Note: the PDK is modified. The flow below ran on ASAP7 with modified .lib files, in which the cells' delays, pin capacitances and power were randomly rescaled. The results are therefore not those of the original ASAP7. The other PDK files (.lef, .gds, wire RC) are unchanged.

--- src/rtl/am2910_stack_file.sv ---
// rtl/am2910_stack_file.sv - AM2910-style LIFO stack file feeding the next-address mux F input
// Optional AM2910_STACK_ERR_EN adds sticky ovf/unf error flags.
module am2910_stack_file #(
  parameter int WIDTH = 12,
  parameter int DEPTH = 5,
  parameter int PTR_W = 3
) (
  input  logic             clk,
  input  logic             rst,
  input  logic             push,
  input  logic             pop,
  input  logic             clear,
  input  logic [WIDTH-1:0] d_push,
  output logic [WIDTH-1:0] f_out,
  output logic [PTR_W-1:0] sp_out,
  output logic             full_n,
  output logic             empty
`ifdef AM2910_STACK_ERR_EN
  ,
  output logic             ovf,
  output logic             unf
`endif
);

  localparam logic [PTR_W-1:0] SP_FULL = PTR_W'(DEPTH);
  localparam logic [PTR_W-1:0] SP_ONE  = PTR_W'(1);

  logic [PTR_W-1:0] sp_q, sp_d;
  logic [WIDTH-1:0] mem_q [DEPTH];
  logic [WIDTH-1:0] mem_d [DEPTH];
  logic             wr_en;
  logic [PTR_W-1:0] wr_idx;

  always_comb begin
    sp_d   = sp_q;
    wr_en  = 1'b0;
    wr_idx = '0;
    if (clear) begin
      sp_d = '0;
    end else if (push && pop && (sp_q != '0)) begin
      wr_en  = 1'b1;
      wr_idx = sp_q - SP_ONE;
    end else if (push) begin
      wr_en = 1'b1;
      if (sp_q < SP_FULL) begin
        wr_idx = sp_q;
        sp_d   = sp_q + SP_ONE;
      end else begin
        // Full: overwrite the top entry, older entries stay intact.
        wr_idx = SP_FULL - SP_ONE;
      end
    end else if (pop && (sp_q != '0)) begin
      sp_d = sp_q - SP_ONE;
    end
  end

  always_comb begin
    for (int i = 0; i < DEPTH; i++) begin
      mem_d[i] = mem_q[i];
      if (wr_en && (wr_idx == PTR_W'(i))) begin
        mem_d[i] = d_push;
      end
    end
  end

  always_ff @(posedge clk) begin
    if (rst) begin
      sp_q <= '0;
      for (int i = 0; i < DEPTH; i++) begin
        mem_q[i] <= '0;
      end
    end else begin
      sp_q <= sp_d;
      for (int i = 0; i < DEPTH; i++) begin
        mem_q[i] <= mem_d[i];
      end
    end
  end

  // Top of stack is mem[sp-1]; an empty stack presents zero to the mux.
  always_comb begin
    f_out = '0;
    for (int i = 0; i < DEPTH; i++) begin
      if (sp_q == PTR_W'(i + 1)) begin
        f_out = mem_q[i];
      end
    end
  end

  assign sp_out = sp_q;
  assign full_n = (sp_q != SP_FULL);
  assign empty  = (sp_q == '0);

`ifdef AM2910_STACK_ERR_EN
  logic ovf_q, ovf_d;
  logic unf_q, unf_d;

  always_comb begin
    ovf_d = ovf_q;
    unf_d = unf_q;
    if (clear) begin
      ovf_d = 1'b0;
      unf_d = 1'b0;
    end else begin
      if (push && !pop && (sp_q == SP_FULL)) begin
        ovf_d = 1'b1;
      end
      if (pop && !push && (sp_q == '0)) begin
        unf_d = 1'b1;
      end
    end
  end

  always_ff @(posedge clk) begin
    if (rst) begin
      ovf_q <= 1'b0;
      unf_q <= 1'b0;
    end else begin
      ovf_q <= ovf_d;
      unf_q <= unf_d;
    end
  end

  assign ovf = ovf_q;
  assign unf = unf_q;
`endif

endmodule
--- config.mk ---
export PLATFORM = asap7
export DESIGN_NAME = am2910_stack_file
export DESIGN_NICKNAME = d
export VERILOG_FILES = /design/src/rtl/am2910_stack_file.sv
export SDC_FILE = /design/constraint.sdc
export NUM_CORES = 1
export LEC_CHECK = 0
export CAP_MARGIN = 20
export CORE_UTILIZATION = 40
export CORNER = TC
export DETAILED_ROUTE_END_ITERATION = 12
export DONT_BUFFER_PORTS = 1
export PLACE_DENSITY_LB_ADDON = 0.08
export SYNTH_ARGS = -nofsm -noshare
export SYNTH_HDL_FRONTEND = slang
export SYNTH_SLANG_ARGS = --single-unit
export TC_NLDM_LIB_FILES = /design/modified/asap7sc7p5t_AO_RVT_TT_nldm_211120.lib /design/modified/asap7sc7p5t_INVBUF_RVT_TT_nldm_220122.lib /design/modified/asap7sc7p5t_OA_RVT_TT_nldm_211120.lib /design/modified/asap7sc7p5t_SIMPLE_RVT_TT_nldm_211120.lib /design/modified/asap7sc7p5t_SEQ_RVT_TT_nldm_220123.lib
--- constraint.sdc ---
# times in ps, capacitances in fF
create_clock -name clk -period 355 [get_ports clk]
set_clock_uncertainty 20 [all_clocks]
set_input_delay 71 -clock clk [delete_from_list [all_inputs] [get_ports clk]]
set_output_delay 71 -clock clk [all_outputs]
set_load 1 [all_outputs]
--- asap7_excerpts/config.mk ---
# Excerpt of asap7/config.mk
# A value set with ?= is a default, which the design's own settings replace.
export DONT_USE_CELLS          = *x1p*_ASAP7* *xp*_ASAP7*
export DONT_USE_CELLS          += SDF* ICG*
export IO_PLACER_H             ?= M4
export IO_PLACER_V             ?= M5
export MIN_ROUTING_LAYER       ?= M2
export MIN_CLK_ROUTING_LAYER   ?= M4
export MAX_ROUTING_LAYER       ?= M7
--- asap7_excerpts/tech.lef ---
# Excerpt of asap7/lef/asap7_tech_1x_201209.lef
LAYER M2
  TYPE ROUTING ;
  DIRECTION HORIZONTAL ;
  WIDTH 0.018 ;
  PITCH 0.045 0.036 ;
END M2
LAYER M3
  TYPE ROUTING ;
  DIRECTION VERTICAL ;
  PITCH 0.036 ;
  WIDTH 0.018 ;
END M3
LAYER M4
  TYPE ROUTING ;
  DIRECTION HORIZONTAL ;
  PITCH 0.048 ;
  WIDTH 0.024 ;
END M4
LAYER M5
  TYPE ROUTING ;
  DIRECTION VERTICAL ;
  PITCH 0.048 ;
  WIDTH 0.024 ;
END M5
LAYER M6
  TYPE ROUTING ;
  DIRECTION HORIZONTAL ;
  PITCH 0.064 ;
  WIDTH 0.032 ;
END M6
LAYER M7
  TYPE ROUTING ;
  DIRECTION VERTICAL ;
  PITCH 0.064 ;
  WIDTH 0.032 ;
  TYPE ROUTING ;
  DIRECTION VERTICAL ;
END M7
# Excerpt of asap7/lef/asap7sc7p5t_28_R_1x_220121a.lef
SITE asap7sc7p5t
  CLASS CORE ;
  SIZE 0.054 BY 0.270 ;
END asap7sc7p5t
--- asap7_excerpts/setRC.tcl ---
# Excerpt of asap7/setRC.tcl
# kohm/um and fF/um, for estimates until the routed wires are extracted.
set_layer_rc -layer M2 -resistance 4.62311E-02 -capacitance 1.84542E-01
set_layer_rc -layer M3 -resistance 3.63251E-02 -capacitance 1.53955E-01
set_layer_rc -layer M4 -resistance 2.03083E-02 -capacitance 1.89434E-01
set_layer_rc -layer M5 -resistance 1.93005E-02 -capacitance 1.71593E-01
set_layer_rc -layer M6 -resistance 1.18619E-02 -capacitance 1.76146E-01
set_layer_rc -layer M7 -resistance 1.25311E-02 -capacitance 1.47030E-01
set_wire_rc -signal -resistance 3.23151E-02 -capacitance 1.73323E-01
set_wire_rc -clock -resistance 5.13971E-02 -capacitance 1.44549E-01
--- asap7_excerpts/modified/cells.lib ---
/* modified .lib: these are not the original PDK's values */
/* An excerpt, not the whole library; the values are the modified ones that the flow read. Cells:
   for some kinds of gate, the type with the most total area after synthesis of run 1. It also
   covers part of the worst setup path after synthesis of run 1. Some of that path's arcs have their
   delay table, with only the index points near the path's slews and loads. Of an arc's conditions,
   only those that set its delay on the path are kept. Further tables are examples, with their first
   few index points only. Units and nominal conditions, the same in each file, are given once.
   Everything else is left out. */
/* /design/modified/asap7sc7p5t_AO_RVT_TT_nldm_211120.lib (modified) */
library (asap7sc7p5t_AO_RVT_TT_nldm_211120) {
  delay_model : table_lookup;
  capacitive_load_unit (1,ff);
  leakage_power_unit : "1pW";
  time_unit : "1ps";
  voltage_unit : "1V";
  nom_voltage : 0.7;
  lu_table_template (delay_template_7x7_x1) {
    variable_1 : input_net_transition;
    variable_2 : total_output_net_capacitance;
  }
  power_lut_template (power_template_7x7_x1) {
    variable_1 : input_transition_time;
    variable_2 : total_output_net_capacitance;
  }
  cell (AO211x2_ASAP7_75t_R) {
    area : 0.23328;
    leakage_power () {
      value : 116.414;
    }
    pin (Y) {
      direction : output;
      function : "(A1 * A2) + (B) + (C)";
      internal_power () {
        related_pin : "C";
        when : "(!A1 * !A2 * !B)";
        rise_power (power_template_7x7_x1) {
          index_1 ("5, 10, 20");
          index_2 ("1.44, 2.88, 5.76");
          values ( \
            "0.147183, 0.154987, 0.163424", \
            "0.139984, 0.14757, 0.155904", \
            "0.130346, 0.135576, 0.143072" \
          );
        }
      }
    }
    pin (A1) {
      direction : input;
      capacitance : 0.859419;
      rise_capacitance : 0.845239;
      fall_capacitance : 0.859419;
    }
    pin (A2) {
      direction : input;
      capacitance : 0.80977;
      rise_capacitance : 0.802553;
      fall_capacitance : 0.80977;
    }
    pin (B) {
      direction : input;
      capacitance : 0.779127;
      rise_capacitance : 0.766114;
      fall_capacitance : 0.779127;
    }
    pin (C) {
      direction : input;
      capacitance : 0.816876;
      rise_capacitance : 0.816876;
      fall_capacitance : 0.815144;
    }
  }
  cell (AO21x1_ASAP7_75t_R) {
    area : 0.08748;
    pin (Y) {
      direction : output;
      function : "(A1 * A2) + (B)";
      timing () {
        related_pin : "B";
        timing_sense : positive_unate;
        timing_type : combinational;
        when : "(!A1 * A2)";
        cell_fall (delay_template_7x7_x1) {
          index_1 ("5, 10, 20, 40");
          index_2 ("0.72, 1.44");
          values ( \
            "13.3184, 15.2712", \
            "14.1174, 16.0703", \
            "15.7551, 17.6951", \
            "18.5227, 20.5281" \
          );
        }
      }
    }
    pin (A1) {
      direction : input;
      capacitance : 0.528224;
      rise_capacitance : 0.528224;
      fall_capacitance : 0.520105;
    }
    pin (A2) {
      direction : input;
      capacitance : 0.541519;
      rise_capacitance : 0.541519;
      fall_capacitance : 0.541129;
    }
    pin (B) {
      direction : input;
      capacitance : 0.5422;
      rise_capacitance : 0.536284;
      fall_capacitance : 0.5422;
    }
  }
}
/* /design/modified/asap7sc7p5t_INVBUF_RVT_TT_nldm_220122.lib (modified) */
library (asap7sc7p5t_INVBUF_RVT_TT_nldm_211120) {
  lu_table_template (delay_template_7x7_x1) {
    variable_1 : input_net_transition;
    variable_2 : total_output_net_capacitance;
  }
  cell (BUFx3_ASAP7_75t_R) {
    area : 0.08748;
    leakage_power () {
      value : 106.411;
    }
    pin (Y) {
      direction : output;
      function : "A";
      timing () {
        related_pin : "A";
        timing_sense : positive_unate;
        timing_type : combinational;
        cell_fall (delay_template_7x7_x1) {
          index_1 ("10, 20, 40");
          index_2 ("2.88, 5.76, 11.52");
          values ( \
            "18.7154, 22.1345, 28.2065", \
            "22.0551, 25.4552, 31.3733", \
            "27.8074, 31.3203, 37.4149" \
          );
        }
      }
    }
    pin (A) {
      direction : input;
      capacitance : 0.509968;
      rise_capacitance : 0.509968;
      fall_capacitance : 0.509948;
    }
  }
  cell (INVx1_ASAP7_75t_R) {
    area : 0.04374;
    leakage_power () {
      value : 27.1142;
    }
    pin (Y) {
      direction : output;
      function : "!A";
      timing () {
        related_pin : "A";
        timing_sense : negative_unate;
        timing_type : combinational;
        cell_rise (delay_template_7x7_x1) {
          index_1 ("5, 10");
          index_2 ("0.72, 1.44");
          values ( \
            "5.11129, 7.28253", \
            "6.43753, 8.59577" \
          );
        }
      }
    }
    pin (A) {
      direction : input;
      capacitance : 0.526939;
      rise_capacitance : 0.526939;
      fall_capacitance : 0.5267;
    }
  }
}
/* /design/modified/asap7sc7p5t_OA_RVT_TT_nldm_211120.lib (modified) */
library (asap7sc7p5t_OA_RVT_TT_nldm_211120) {
  lu_table_template (delay_template_7x7_x1) {
    variable_1 : input_net_transition;
    variable_2 : total_output_net_capacitance;
  }
  power_lut_template (power_template_7x7_x1) {
    variable_1 : input_transition_time;
    variable_2 : total_output_net_capacitance;
  }
  cell (OA211x2_ASAP7_75t_R) {
    area : 0.11664;
    leakage_power () {
      value : 102.99;
    }
    pin (Y) {
      direction : output;
      function : "(A1 * B * C) + (A2 * B * C)";
      timing () {
        related_pin : "A1";
        timing_sense : positive_unate;
        timing_type : combinational;
        cell_fall (delay_template_7x7_x1) {
          index_1 ("10, 20");
          index_2 ("1.44, 2.88, 5.76");
          values ( \
            "32.9037, 36.8356, 43.1907", \
            "35.2463, 39.199, 45.577" \
          );
        }
      }
      internal_power () {
        related_pin : "C";
        when : "(!A1 * A2 * B)";
        rise_power (power_template_7x7_x1) {
          index_1 ("5, 10, 20");
          index_2 ("1.44, 2.88, 5.76");
          values ( \
            "0.140487, 0.145102, 0.150998", \
            "0.139016, 0.143734, 0.150035", \
            "0.137968, 0.142324, 0.148247" \
          );
        }
      }
    }
    pin (A1) {
      direction : input;
      capacitance : 0.449045;
      rise_capacitance : 0.444473;
      fall_capacitance : 0.449045;
    }
    pin (A2) {
      direction : input;
      capacitance : 0.475555;
      rise_capacitance : 0.475319;
      fall_capacitance : 0.475555;
    }
    pin (B) {
      direction : input;
      capacitance : 0.362307;
      rise_capacitance : 0.362307;
      fall_capacitance : 0.356545;
    }
    pin (C) {
      direction : input;
      capacitance : 0.372098;
      rise_capacitance : 0.372098;
      fall_capacitance : 0.364188;
    }
  }
}
/* /design/modified/asap7sc7p5t_SIMPLE_RVT_TT_nldm_211120.lib (modified) */
library (asap7sc7p5t_SIMPLE_RVT_TT_nldm_211120) {
  lu_table_template (delay_template_7x7_x1) {
    variable_1 : input_net_transition;
    variable_2 : total_output_net_capacitance;
  }
  cell (AND2x2_ASAP7_75t_R) {
    area : 0.08748;
    leakage_power () {
      value : 85.378;
    }
    pin (Y) {
      direction : output;
      function : "(A * B)";
      timing () {
        related_pin : "A";
        timing_sense : positive_unate;
        timing_type : combinational;
        cell_rise (delay_template_7x7_x1) {
          index_1 ("5, 10");
          index_2 ("1.44, 2.88, 5.76");
          values ( \
            "13.3427, 15.8031, 20.0777", \
            "14.1744, 16.6274, 20.9185" \
          );
        }
      }
    }
    pin (A) {
      direction : input;
      capacitance : 0.473659;
      rise_capacitance : 0.473659;
      fall_capacitance : 0.460701;
    }
    pin (B) {
      direction : input;
      capacitance : 0.515796;
      rise_capacitance : 0.515504;
      fall_capacitance : 0.515796;
    }
  }
  cell (MAJx2_ASAP7_75t_R) {
    area : 0.13122;
    leakage_power () {
      value : 147.481;
    }
    pin (Y) {
      direction : output;
      function : "(A * B) + (A * C) + (B * C)";
      timing () {
        related_pin : "A";
        timing_sense : positive_unate;
        timing_type : combinational;
        cell_rise (delay_template_7x7_x1) {
          index_1 ("5, 10, 20");
          index_2 ("1.44, 2.88");
          values ( \
            "16.5729, 19.5138", \
            "17.7011, 20.6361", \
            "20.1749, 23.0984" \
          );
        }
      }
    }
    pin (A) {
      direction : input;
      capacitance : 0.400404;
      rise_capacitance : 0.40016;
      fall_capacitance : 0.400404;
    }
    pin (B) {
      direction : input;
      capacitance : 0.755566;
      rise_capacitance : 0.749576;
      fall_capacitance : 0.755566;
    }
    pin (C) {
      direction : input;
      capacitance : 0.642537;
      rise_capacitance : 0.642537;
      fall_capacitance : 0.641979;
    }
  }
  cell (NAND2x1_ASAP7_75t_R) {
    area : 0.08748;
    leakage_power () {
      value : 48.3548;
    }
    pin (Y) {
      direction : output;
      function : "(!A) + (!B)";
      timing () {
        related_pin : "A";
        timing_sense : negative_unate;
        timing_type : combinational;
        cell_rise (delay_template_7x7_x1) {
          index_1 ("5, 10");
          index_2 ("0.72, 1.44");
          values ( \
            "9.23562, 11.8738", \
            "10.7623, 13.4871" \
          );
        }
      }
    }
    pin (A) {
      direction : input;
      capacitance : 0.821852;
      rise_capacitance : 0.821852;
      fall_capacitance : 0.791796;
    }
    pin (B) {
      direction : input;
      capacitance : 0.821975;
      rise_capacitance : 0.82074;
      fall_capacitance : 0.821975;
    }
  }
  cell (NOR2x1_ASAP7_75t_R) {
    area : 0.08748;
    leakage_power () {
      value : 67.2915;
    }
    pin (Y) {
      direction : output;
      function : "(!A * !B)";
      timing () {
        related_pin : "A";
        timing_sense : negative_unate;
        timing_type : combinational;
        cell_rise (delay_template_7x7_x1) {
          index_1 ("5, 10, 20");
          index_2 ("0.72, 1.44");
          values ( \
            "6.55228, 8.53302", \
            "7.6138, 9.61018", \
            "9.2992, 11.5207" \
          );
        }
      }
    }
    pin (A) {
      direction : input;
      capacitance : 0.771047;
      rise_capacitance : 0.742082;
      fall_capacitance : 0.771047;
    }
    pin (B) {
      direction : input;
      capacitance : 0.783229;
      rise_capacitance : 0.783229;
      fall_capacitance : 0.781327;
    }
  }
  cell (OR3x1_ASAP7_75t_R) {
    area : 0.08748;
    leakage_power () {
      value : 52.3568;
    }
    pin (Y) {
      direction : output;
      function : "(A) + (B) + (C)";
      timing () {
        related_pin : "A";
        timing_sense : positive_unate;
        timing_type : combinational;
        cell_rise (delay_template_7x7_x1) {
          index_1 ("5, 10");
          index_2 ("0.72, 1.44, 2.88");
          values ( \
            "6.91844, 8.5098, 11.534", \
            "7.78981, 9.37815, 12.4071" \
          );
        }
      }
    }
    pin (A) {
      direction : input;
      capacitance : 0.467292;
      rise_capacitance : 0.467292;
      fall_capacitance : 0.465635;
    }
    pin (B) {
      direction : input;
      capacitance : 0.436919;
      rise_capacitance : 0.427977;
      fall_capacitance : 0.436919;
    }
    pin (C) {
      direction : input;
      capacitance : 0.437145;
      rise_capacitance : 0.427369;
      fall_capacitance : 0.437145;
    }
  }
  cell (XNOR2x1_ASAP7_75t_R) {
    area : 0.17496;
    leakage_power () {
      value : 139.409;
    }
    pin (Y) {
      direction : output;
      function : "(A * B) + (!A * !B)";
      timing () {
        related_pin : "A";
        timing_sense : positive_unate;
        timing_type : combinational;
        when : "B";
        cell_rise (delay_template_7x7_x1) {
          index_1 ("5, 10");
          index_2 ("0.72, 1.44, 2.88");
          values ( \
            "11.6268, 12.9375, 15.0289", \
            "12.4927, 13.7457, 15.8853" \
          );
        }
      }
    }
    pin (A) {
      direction : input;
      capacitance : 1.07889;
      rise_capacitance : 1.05532;
      fall_capacitance : 1.07889;
    }
    pin (B) {
      direction : input;
      capacitance : 1.07661;
      rise_capacitance : 1.06886;
      fall_capacitance : 1.07661;
    }
  }
}
/* /design/modified/asap7sc7p5t_SEQ_RVT_TT_nldm_220123.lib (modified) */
library (asap7sc7p5t_SEQ_RVT_TT_nldm_220123) {
  lu_table_template (delay_template_7x7) {
    variable_1 : input_net_transition;
    variable_2 : total_output_net_capacitance;
  }
  power_lut_template (passive_power_template_7x1) {
    variable_1 : input_transition_time;
  }
  cell (DFFHQNx1_ASAP7_75t_R) {
    area : 0.2916;
    leakage_power () {
      value : 234.332;
    }
    pin (QN) {
      direction : output;
      function : "IQN";
      timing () {
        related_pin : "CLK";
        timing_sense : non_unate;
        timing_type : rising_edge;
        cell_fall (delay_template_7x7) {
          index_1 ("5, 10");
          index_2 ("2.88, 5.76");
          values ( \
            "57.766, 69.9438", \
            "59.4694, 71.6476" \
          );
        }
      }
    }
    pin (CLK) {
      direction : input;
      capacitance : 0.427262;
      rise_capacitance : 0.42702;
      fall_capacitance : 0.427262;
      internal_power () {
        when : "(!D * !QN)";
        fall_power (passive_power_template_7x1) {
          index_1 ("5, 10, 20");
          values ( \
            "0.665651, 0.66167, 0.654827" \
          );
        }
      }
    }
    pin (D) {
      direction : input;
      capacitance : 0.50294;
      rise_capacitance : 0.50294;
      fall_capacitance : 0.500135;
    }
    ff (IQN,IQNN) {
      clocked_on : "CLK";
      next_state : "!D";
    }
  }
}
Results with the modified .lib:
[Cells and area after synthesis of run 1, for the excerpt's cell types]
Instances and area
  DFFHQNx1: number 63, area 18.371 sq um
  OA211x2: number 67, area 7.815 sq um
  AO211x2: number 24, area 5.599 sq um
  BUFx3: number 51, area 4.461 sq um
  NAND2x1: number 42, area 3.674 sq um
  INVx1: number 39, area 1.706 sq um
  AO21x1: number 18, area 1.575 sq um
  OR3x1: number 18, area 1.575 sq um
  NOR2x1: number 17, area 1.487 sq um
  AND2x2: number 7, area 0.612 sq um
  XNOR2x1: number 1, area 0.175 sq um
  MAJx2: number 1, area 0.131 sq um
  types not in the excerpt (19): number 90, area 10.323 sq um
  all cells: number 438, area 57.504 sq um

[Worst setup path after synthesis of run 1, arc by arc]
OpenSTA, ideal clock, no wires.
Launch
  path kind: flip-flop to output port
  clock arrival at the launching flip-flop: 0.0 ps
Arcs
  DFFHQNx1: arc CLK to QN, transitions rise to fall, slew at the input 0.0 ps, fanout 4, load 3.35 fF, cell delay 58.1 ps
  BUFx6f: arc A to Y, transitions fall to fall, slew at the input 37.2 ps, fanout 10, load 6.06 fF, cell delay 26.3 ps
  BUFx3: arc A to Y, transitions fall to fall, slew at the input 11.4 ps, fanout 10, load 5.87 fF, cell delay 22.7 ps
  OA211x2: arc A1 to Y, transitions fall to fall, slew at the input 16.1 ps, fanout 1, load 0.54 fF, cell delay 31.9 ps
  AO21x1: arc B to Y, transitions fall to fall, slew at the input 12.5 ps, fanout 1, load 0.42 fF, cell delay 13.7 ps
  AO32x1: arc B1 to Y, transitions fall to fall, slew at the input 5.3 ps, fanout 1, load 0.43 fF, cell delay 17.2 ps
  BUFx2: arc A to Y, transitions fall to fall, slew at the input 6.5 ps, fanout 1, load 1.00 fF, cell delay 16.4 ps
End of the path
  arrival: 186.3 ps
  required time: 264.0 ps
  setup slack: 77.7 ps

Results with the modified .lib:
==> impl_metrics.yaml, run 1 <==
yosys:
  async_flop_share_pct: 0
  synth_seq_cells: 63
  syn_avg_cell_area_um2: 0.131
  synth_area_leaders: "DFFHQNx1 (32%), OA211x2 (14%), AO211x2 (9.7%), BUFx3 (7.8%), NAND2x1 (6.4%)"
  ys_warn_count: 2
  syn_nets: 455
  postSynthCellCount: 438
  synth.distinct_cells: 31
  yosysSeqAreaShare_pct: 31.9
  ys.flop_type: "DFFHQNx1"
  synth_area_leader_cell: "DFFHQNx1"
  synth_top_area_share_pct: 31.9
  syn_area_um2: 57.5
clock_network:
  htreeDepth: 3
  cts_tree: "done"
  insertion_delay_ps: 54
  cts_root_buf: "BUFx4"
  numCtsBuffers: 9
  path_clk_slew_ps: 18
  clk_path_buf_depth: 2
  cts_setup_buffers: 0
  clock_sinks: 63
setup_path:
  crit_slowest_cell: "DFFHQNx1"
  rr_endpoint: "mem_q[0][27]"
  path_max_fanout: 10
  critical_path.top_delay_family: "flip-flops"
  cp.depth: 4
  rr_startpoint: "sp_out[1]"
  worst-setup-path-type: "reg2out"
  cp-endpoint: "f_out[4]"
  critPathLaunch: "sp_out[1]"
  r2r_slack_ps: 73
  start_kind: "register"
  critPathMaxStageDelay_ps: 92
  path_buf_inv: 1
  worstPathCellList: "INVx2, NAND2x1, OAI22x1, AO221x1"
  worstPathArrival_ps: 253
  worstPathRequired_ps: 264
  end_kind: "output pin"
  r2r_cells: 4
floorplanning:
  ios: 34
  fp.dieH_um: 14.0
  die_area_um2: 196
  core_area_um2: 142
  row_count: 44
  start_util_pct: 40.6
  die_w_um: 14.0
cells_and_area:
  regArea_um2: 18.4
  fillCellCount: 678
  final_nets: 377
  areaGrowthSynthToFinish_pct: -8.39
  layout_common_cells: "OA211x2 (67), DFFHQNx1 (62), NAND2x1 (41)"
  final_common_cell: "OA211x2"
  diodes: 0
  drive_gt1_share_pct: 37.5
  multi_input_area_um2: 27.3
drt:
  firstDrtPassIters: 4
  vias: 3406
  drt_iter0_drc: 114
  wl_m4_um: 72
  detail_route.wl_per_cell_um: 2.75
  finalWirelength_um: 1240
  drc: 0
  routed_via_density: 7.52
  m2_length_um: 537
  drtAntennaViolNets: 0
  m3_length_um: 589
pwr:
  p_clk_share_pct: 33.2
  p_sw_mw: 0.0919
  p_total_mw: 0.417
  powerDensity_nw_per_um2: 7910
  vdd_drop_max_mv: 1.94
  p_int_mw: 0.325
  seq_power_share_pct: 60.4
  leakage_nw: 34.1
  switching_share_pct: 22.1
  pwr-share-comb_pct: 6.4
sta:
  fin_ws_ps: 11.5
  final_hold_viol_count: 0
  holdWs_ps: 8.92
  setup_viol: 0
  tightest_slew_ps: 143
  rsz0062_at_grt: "no"
  period_needed_ps: 343
  drv_slew: 0
  max_freq_mhz: 2910
  slew_headroom_pct: 55.3
  fin_setup_tns_ps: 0
  period_share_pct: 96.8
global_route:
  grt_pass1_wl_um: 1830
  grt_start_max_net_pins: 61
  grt_usage_pct: 7.88
  grt_pass1_vias: 3092
  grt.overflow.total: 0
run:
  drv_cap: 0
placement:
  pre_cts_slack_ps: 69.8
  routabilityCongestion: 0.549
  dp_hpwl_um: 795
  portBuffers: 0
min_path:
  hold_start: "push"
  hold_class: "in2reg"
run_status:
  outcome: "finished, final reports clean"
## cell families (layout without fill, tap and decap cells)
family	count (synthesis)	in the layout	share of synthesized area, %
AOI/OAI and AO/OA	134	134	31.9
xor gates and xnor gates	1	1	0.304
adders and majority gates	1	1	0.228
buffers and inverters	143	70	20.6
DFF	63	63	31.9
and+or+nand+nor	96	96	15.0
## through the flow
| stage | utilization, % | instances | instance area, um2 |
|---|---|---|---|
| after floorplan | - | 438 | 57.5 |
| after global placement | 35.8 | 433 | 50.8 |
| after detailed placement | 35.8 | 433 | 50.8 |
| after CTS | 37.1 | 452 | 52.5 |
| after global routing | 37.2 | 453 | 52.7 |
| final | 37.2 | 453 | 52.7 |
## tightest hold or removal path, cell delays in order
cell and delay [ps]:
AOI21x1 6, OAI22x1 8, AND2x2 12
## area by class of cell
class                   instances  area share [%]
clock buffers                  13            2.38
clock inverters                 3           0.471
inverters                      43            3.68
multi-input cells             232            51.9
flip-flops and latches         63            34.9
well taps                      88            4.87
repair buffers                 11            1.83
## metal layers
metal / global-route usage, % / part of all wire [%]
M6: 0 / 0
M5: 2.99 / 3.6
M7: 0 / 0
M2: 17.9 / 43
M3: 15.0 / 47
M4: 2.63 / 5.8
## what timing repair did
action | in CTS | in global routing
hold buffers | 3 | 1
hold endpoints to repair | 2 | 1
gates resized for setup | 0 | 1
setup endpoints to repair | 0 | 5
## sequential cells by signal, indices dropped and copies added (netlist names)
signal and flops:
sp_out 3, mem_q 60
## power groups by stage
| stage | Sequential [mW] | Combinational [mW] | Clock, mW |
|---|---|---|---|
| floorplan | 0.260 | 0.0311 | 0 |
| global placement | 0.261 | 0.0258 | 0 |
| detailed placement | 0.261 | 0.0257 | 0 |
| CTS | 0.252 | 0.0264 | 0.141 |
| global route | 0.251 | 0.0282 | 0.148 |
| finish | 0.252 | 0.0267 | 0.138 |
## worst min-delay path by stage
stage,endpoint,slack [ps],cells after the start
2_1_floorplan,sp_out[0],56,2
3_3_place_gp,mem_q[0][57],51,2
3_5_place_dp,mem_q[0][49],51,2
4_1_cts,sp_out[2],0.7,2
5_1_grt,sp_out[2],5,3
6_report,sp_out[2],9,3
## cells in the mapped netlist (2+ instances only)
master,count
AND2x2,7
INVx1,39
AO221x1,4
AND4x1,2
AND3x1,4
AO32x1,5
INVx2,4
OA21x2,2
OAI22x1,9
DFFHQNx1,63
BUFx6f,17
OA211x2,67
AO211x2,24
AO21x1,18
BUFx12f,3
BUFx4f,2
OR5x1,2
BUFx3,51
NOR2x1,17
NAND2x1,42
AOI21x1,3
OR3x1,18
BUFx2,27
Note: power is estimated with default switching activity, not from simulation.
==> run 2: changes to the inputs <==
--- a/config.mk
+++ b/config.mk
@@ -5,11 +5,11 @@
 export SDC_FILE = /design/constraint.sdc
 export NUM_CORES = 1
 export LEC_CHECK = 0
+export BUFFER_PORTS_ARGS = -buffer_cell BUFx2_ASAP7_75t_R
 export CAP_MARGIN = 20
 export CORE_UTILIZATION = 40
 export CORNER = TC
 export DETAILED_ROUTE_END_ITERATION = 12
-export DONT_BUFFER_PORTS = 1
 export PLACE_DENSITY_LB_ADDON = 0.08
 export SYNTH_ARGS = -nofsm -noshare
 export SYNTH_HDL_FRONTEND = slang
==> constraint.sdc (replaced) <==
# times in ps, capacitances in fF
create_clock -name clk -period 410 [get_ports clk]
set_clock_uncertainty 20 [all_clocks]
set_input_delay 20.5 -clock clk [delete_from_list [all_inputs] [get_ports clk]]
set_output_delay 20.5 -clock clk [all_outputs]
set_load 1 [all_outputs]
Results with the modified .lib:
==> run 2 against run 1 <==
Die area unchanged; routed wire length rose by 0.40%; sequential cell count stayed put; first-iteration DRC count decreased by 35%; cell area increased by 9.4%; critical path type unchanged; power decreased by 6.7%; non-clock buffer count is 62 higher; count of clock-buffer cells in the layout down 3; critical endpoint is now f_out[7].
==> impl_metrics.yaml, run 2 (same netlist as run 1, synthesis figures left out) <==
setup_path:
  end_kind: "output pin"
  worstPathArrival_ps: 288
  path_max_fanout: 48
  critPathLaunch: "sp_out[0]"
  r2r_slack_ps: 116
  worstPathRequired_ps: 370
  r2r_cells: 5
  rr_startpoint: "sp_out[0]"
  worst-setup-path-type: "reg2out"
  start_kind: "register"
  rr_endpoint: "mem_q[0][8]"
  cp-endpoint: "f_out[7]"
min_path:
  hold_start: "pop"
  hold_class: "in2reg"
  hold_depth: 5
pwr:
  p_total_mw: 0.389
  vdd_drop_max_mv: 1.95
  leakage_nw: 37.1
  powerDensity_nw_per_um2: 6740
drt:
  firstDrtPassIters: 3
  detail_route.wl_per_cell_um: 2.43
  drt_iter0_drc: 74
  finalWirelength_um: 1250
  drc: 0
  vias: 3761
  routed_via_density: 7.30
  drtAntennaViolNets: 0
sta:
  fin_ws_ps: 81.4
  slew_headroom_pct: 59.1
  final_hold_viol_count: 0
  holdWs_ps: 5.15
  rsz0062_at_grt: "no"
  max_freq_mhz: 3040
  fin_setup_tns_ps: 0
  period_needed_ps: 329
  tightest_slew_ps: 131
  setup_viol: 0
  period_share_pct: 80.1
  drv_slew: 0
clock_network:
  cts_tree: "done"
  path_clk_slew_ps: 19
  insertion_delay_ps: 55
  cts_setup_buffers: 0
  cts_root_buf: "BUFx4"
  clock_sinks: 63
  htreeDepth: 3
  clk_path_buf_depth: 2
  numCtsBuffers: 9
floorplanning:
  fp.dieH_um: 14.0
  row_count: 44
  start_util_pct: 40.6
  core_area_um2: 142
  die_w_um: 14.0
  ios: 34
  die_area_um2: 196
cells_and_area:
  areaGrowthSynthToFinish_pct: 0.253
  drive_gt1_share_pct: 46.1
  layout_common_cells: "BUFx2 (68), OA211x2 (67), DFFHQNx1 (63)"
  diodes: 0
  layout.cells.non_filler: 515
  final_nets: 439
  postLayoutCoreUtil_pct: 40.7
  top_register: "mem_q"
  fin_area_um2: 57.6
  final_common_cell: "BUFx2"
  largest_register_ffs: 60
global_route:
  grt.overflow.total: 0
  grt_pass1_vias: 3329
  grtUsagem4_pct: 2.19
  m3_usage_pct: 13.8
  globalRoutem2Util_pct: 20.2
  grt_pass1_wl_um: 1880
  busiest_layer: "M2"
  grt_usage_pct: 8.03
  grt_start_max_net_pins: 61
placement:
  dp_cells: 462
  portBuffers: 33
  dp_hpwl_um: 766
  pre_cts_slack_ps: 117
  routabilityCongestion: 0.526
  place_area_um2: 52.8
run:
  drv_cap: 0
run_status:
  outcome: "finished, final reports clean"
==> run 2: changes by cell type in the layout (fill, tap and decap cells not counted), sizes merged <==
cell / change
BUF: +59
INV: +3
==> run 2: worst min-delay path by stage <==
stage | endpoint | slack (ps)
final | sp_out[0] | 5
after global routing | sp_out[0] | 0.6
after CTS | sp_out[0] | 3
after detailed placement | sp_out[0] | 22
after global placement | sp_out[0] | 23
after floorplan | sp_out[0] | 6
==> run 2: where the power goes <==
group | total [mW] | switching [mW] | leakage, nW | internal, mW
registers | 0.217 | 0.00215 | 14.1 | 0.215
clock network | 0.136 | 0.0699 | 1.15 | 0.0658
logic | 0.0359 | 0.0200 | 21.9 | 0.0159
total | 0.389 | 0.0921 | 37.1 | 0.297
==> run 2: metal layers <==
metal	wire length, um	up-vias
M6	0	0
M1	-	1431
M4	93	43
M3	546	190
M7	0	-
M2	564	2097
M5	45	0
==> run 2: layout make-up <==
class	count	area [um2]
clock buffer	10	1.24
multi-input combinational	232	27.3
fill	729	84.1
sequential	63	18.4
clock inverter	6	0.525
timing repair buffer	73	5.74
inverter	43	1.94
tap	88	2.57
==> run 2: worst max-delay path: stages (launching register included) <==
cell,delay (ps)
DFFHQNx1,52
BUFx3,49
NAND2x1,56
OAI22x1,22
AO221x1,21
BUFx2,17
==> run 2: what timing repair did <==
action	4_1_cts	5_1_grt
hold endpoints to repair	63	0
resized for setup	0	0
hold buffers	35	0
==> run 3: changes to the inputs <==
==> constraint.sdc (replaced) <==
# times in ps, capacitances in fF
create_clock -name clk -period 310 [get_ports clk]
set_clock_uncertainty 20 [all_clocks]
set_input_delay 15.5 -clock clk [delete_from_list [all_inputs] [get_ports clk]]
set_output_delay 15.5 -clock clk [all_outputs]
set_load 1 [all_outputs]
Results with the modified .lib:
==> run 3 against run 2 <==
Via count decreased by 2.5%; power grew 27%; first-iteration DRC count grew 58%.
==> impl_metrics.yaml, run 3 (same netlist as run 1, synthesis figures left out) <==
run_status:
  outcome: "finished, final reports clean"
setup_path:
  path_max_fanout: 19
  worstPathCellList: "BUFx3, BUFx4f, NOR2x1, NAND2x1, NOR2x1, AO221x1, BUFx2"
  start_kind: "register"
  r2r_cells: 5
  critPathLaunch: "sp_out[0]"
  rr_endpoint: "mem_q[0][27]"
  crit_slowest_cell: "DFFHQNx2"
  end_kind: "output pin"
  worstPathArrival_ps: 259
  crit_top_cell: "NOR2x1"
  worst-setup-path-type: "reg2out"
  cp-endpoint: "f_out[10]"
  critPathMaxStageDelay_ps: 61
  worstPathRequired_ps: 275
  r2r_slack_ps: 62
  rr_startpoint: "sp_out[0]"
clock_network:
  numCtsBuffers: 9
  clock_sinks: 63
  cts_tree: "done"
  cts_root_buf: "BUFx4"
  path_clk_slew_ps: 18
  insertion_delay_ps: 53
  clk_path_buf_depth: 2
  htreeDepth: 3
pwr:
  p_clk_share_pct: 32.3
  vdd_drop_max_mv: 1.85
  pwr-share-comb_pct: 9.5
  powerDensity_nw_per_um2: 8570
  seq_power_share_pct: 58.2
  switching_share_pct: 21.6
  leakage_nw: 37.5
  p_sw_mw: 0.107
  p_int_mw: 0.388
floorplanning:
  fp.dieH_um: 14.0
  core_area_um2: 142
  die_w_um: 14.0
  die_area_um2: 196
  ios: 34
  start_util_pct: 40.6
  row_count: 44
sta:
  slew_headroom_pct: 61.1
  drv_slew: 0
  period_share_pct: 95.1
  fin_setup_tns_ps: 0
  period_needed_ps: 295
  tightest_slew_ps: 125
  fin_ws_ps: 15.1
  final_hold_viol_count: 0
  max_freq_mhz: 3390
  setup_viol: 0
  rsz0062_at_grt: "no"
drt:
  detail_route.wl_per_cell_um: 2.40
  wl_m4_um: 66
  drt_iter0_drc: 117
  drtAntennaViolNets: 0
  m3_length_um: 559
  firstDrtPassIters: 4
  finalWirelength_um: 1250
  vias: 3668
  routed_via_density: 7.05
  m2_length_um: 585
  drc: 0
run:
  drv_cap: 0
cells_and_area:
  final_common_cell: "BUFx2"
  postLayoutCoreUtil_pct: 40.7
  layout_common_cells: "BUFx2 (71), OA211x2 (67), DFFHQNx1 (62)"
  diodes: 0
  final_nets: 445
  top_register: "mem_q"
  drive_gt1_share_pct: 47.2
  areaGrowthSynthToFinish_pct: 0.456
  largest_register_ffs: 60
  fillCellCount: 729
placement:
  dp_hpwl_um: 796
  pre_cts_slack_ps: 47.2
  portBuffers: 33
  routabilityCongestion: 0.555
min_path:
  hold_class: "in2reg"
  hold_start: "push"
global_route:
  grt_start_max_net_pins: 34
  grt_pass1_wl_um: 1890
  grt.overflow.total: 0
  grt_usage_pct: 7.99
  grt_pass1_vias: 3409
[run 3: cell count changes in the layout (fill, tap and decap cells not counted), sizes merged]
cell / delta
BUF: +11
INV: -6
[run 3: worst max-delay path: cells and delay by family, from the launching register on]
family	cells	cell delay [ps]
AO/OA/AOI/OAI	1	19
flip-flops	1	61
buffers and inverters	3	71
AND/OR/NAND/NOR	3	51
[run 3: final cells by class]
type | instances | area [um2] | share of cell area, %
repair buffers | 79 | 6.07 | 10.5
inverters | 43 | 1.94 | 3.36
flip-flops and latches | 63 | 18.4 | 31.8
clock buffers | 15 | 1.49 | 2.57
multi-input cells | 232 | 27.3 | 47.3
well taps | 88 | 2.57 | 4.44
[run 3: layer usage]
| layer | global-route usage, % | vias up | share of wire, % |
|---|---|---|---|
| M7 | 0 | - | 0 |
| M6 | 0 | 0 | 0 |
| M5 | 2.75 | 0 | 3.0 |
| M4 | 1.63 | 37 | 5.3 |
| M3 | 14.4 | 159 | 45 |
| M2 | 20.2 | 2029 | 47 |
| M1 | - | 1443 | - |
[run 3: power groups by stage]
stage	combinational [mW]	clock, mW	sequential [mW]
detailed placement	0.0390	0	0.298
global placement	0.0391	0	0.298
CTS	0.0470	0.162	0.288
global route	0.0495	0.171	0.288
finish	0.0469	0.160	0.288
floorplan	0.0356	0	0.298
[run 3: what timing repair did]
| item | in CTS | in global routing |
|---|---|---|
| pin swaps | 0 | 1 |
| gates cloned | 0 | 0 |
| resized for setup | 2 | 1 |
| hold endpoints to repair | 63 | 0 |
| hold buffers | 35 | 0 |
| setup buffers | 2 | 0 |
| endpoints found under the setup margin | 8 | 4 |
[run 3: stage by stage]
stage               hold WS, ps  cell area (um2)  instances  total power, mW
floorplan                 0.716             57.5        438            0.334
detailed placement         18.0             53.5        468            0.337
finish                     3.17             57.8        520            0.495
global placement           19.3             53.5        468            0.338
global route              0.293             57.8        520            0.509
CTS                       0.650             57.7        520            0.498
[run 3: worst min-delay path by stage]
| stage | end | cells past startpoint |
|---|---|---|
| floorplan | sp_out[0] | 2 |
| global placement | sp_out[0] | 3 |
| detailed placement | sp_out[0] | 3 |
| CTS | sp_out[0] | 6 |
| global route | sp_out[1] | 5 |
| finish | sp_out[0] | 6 |
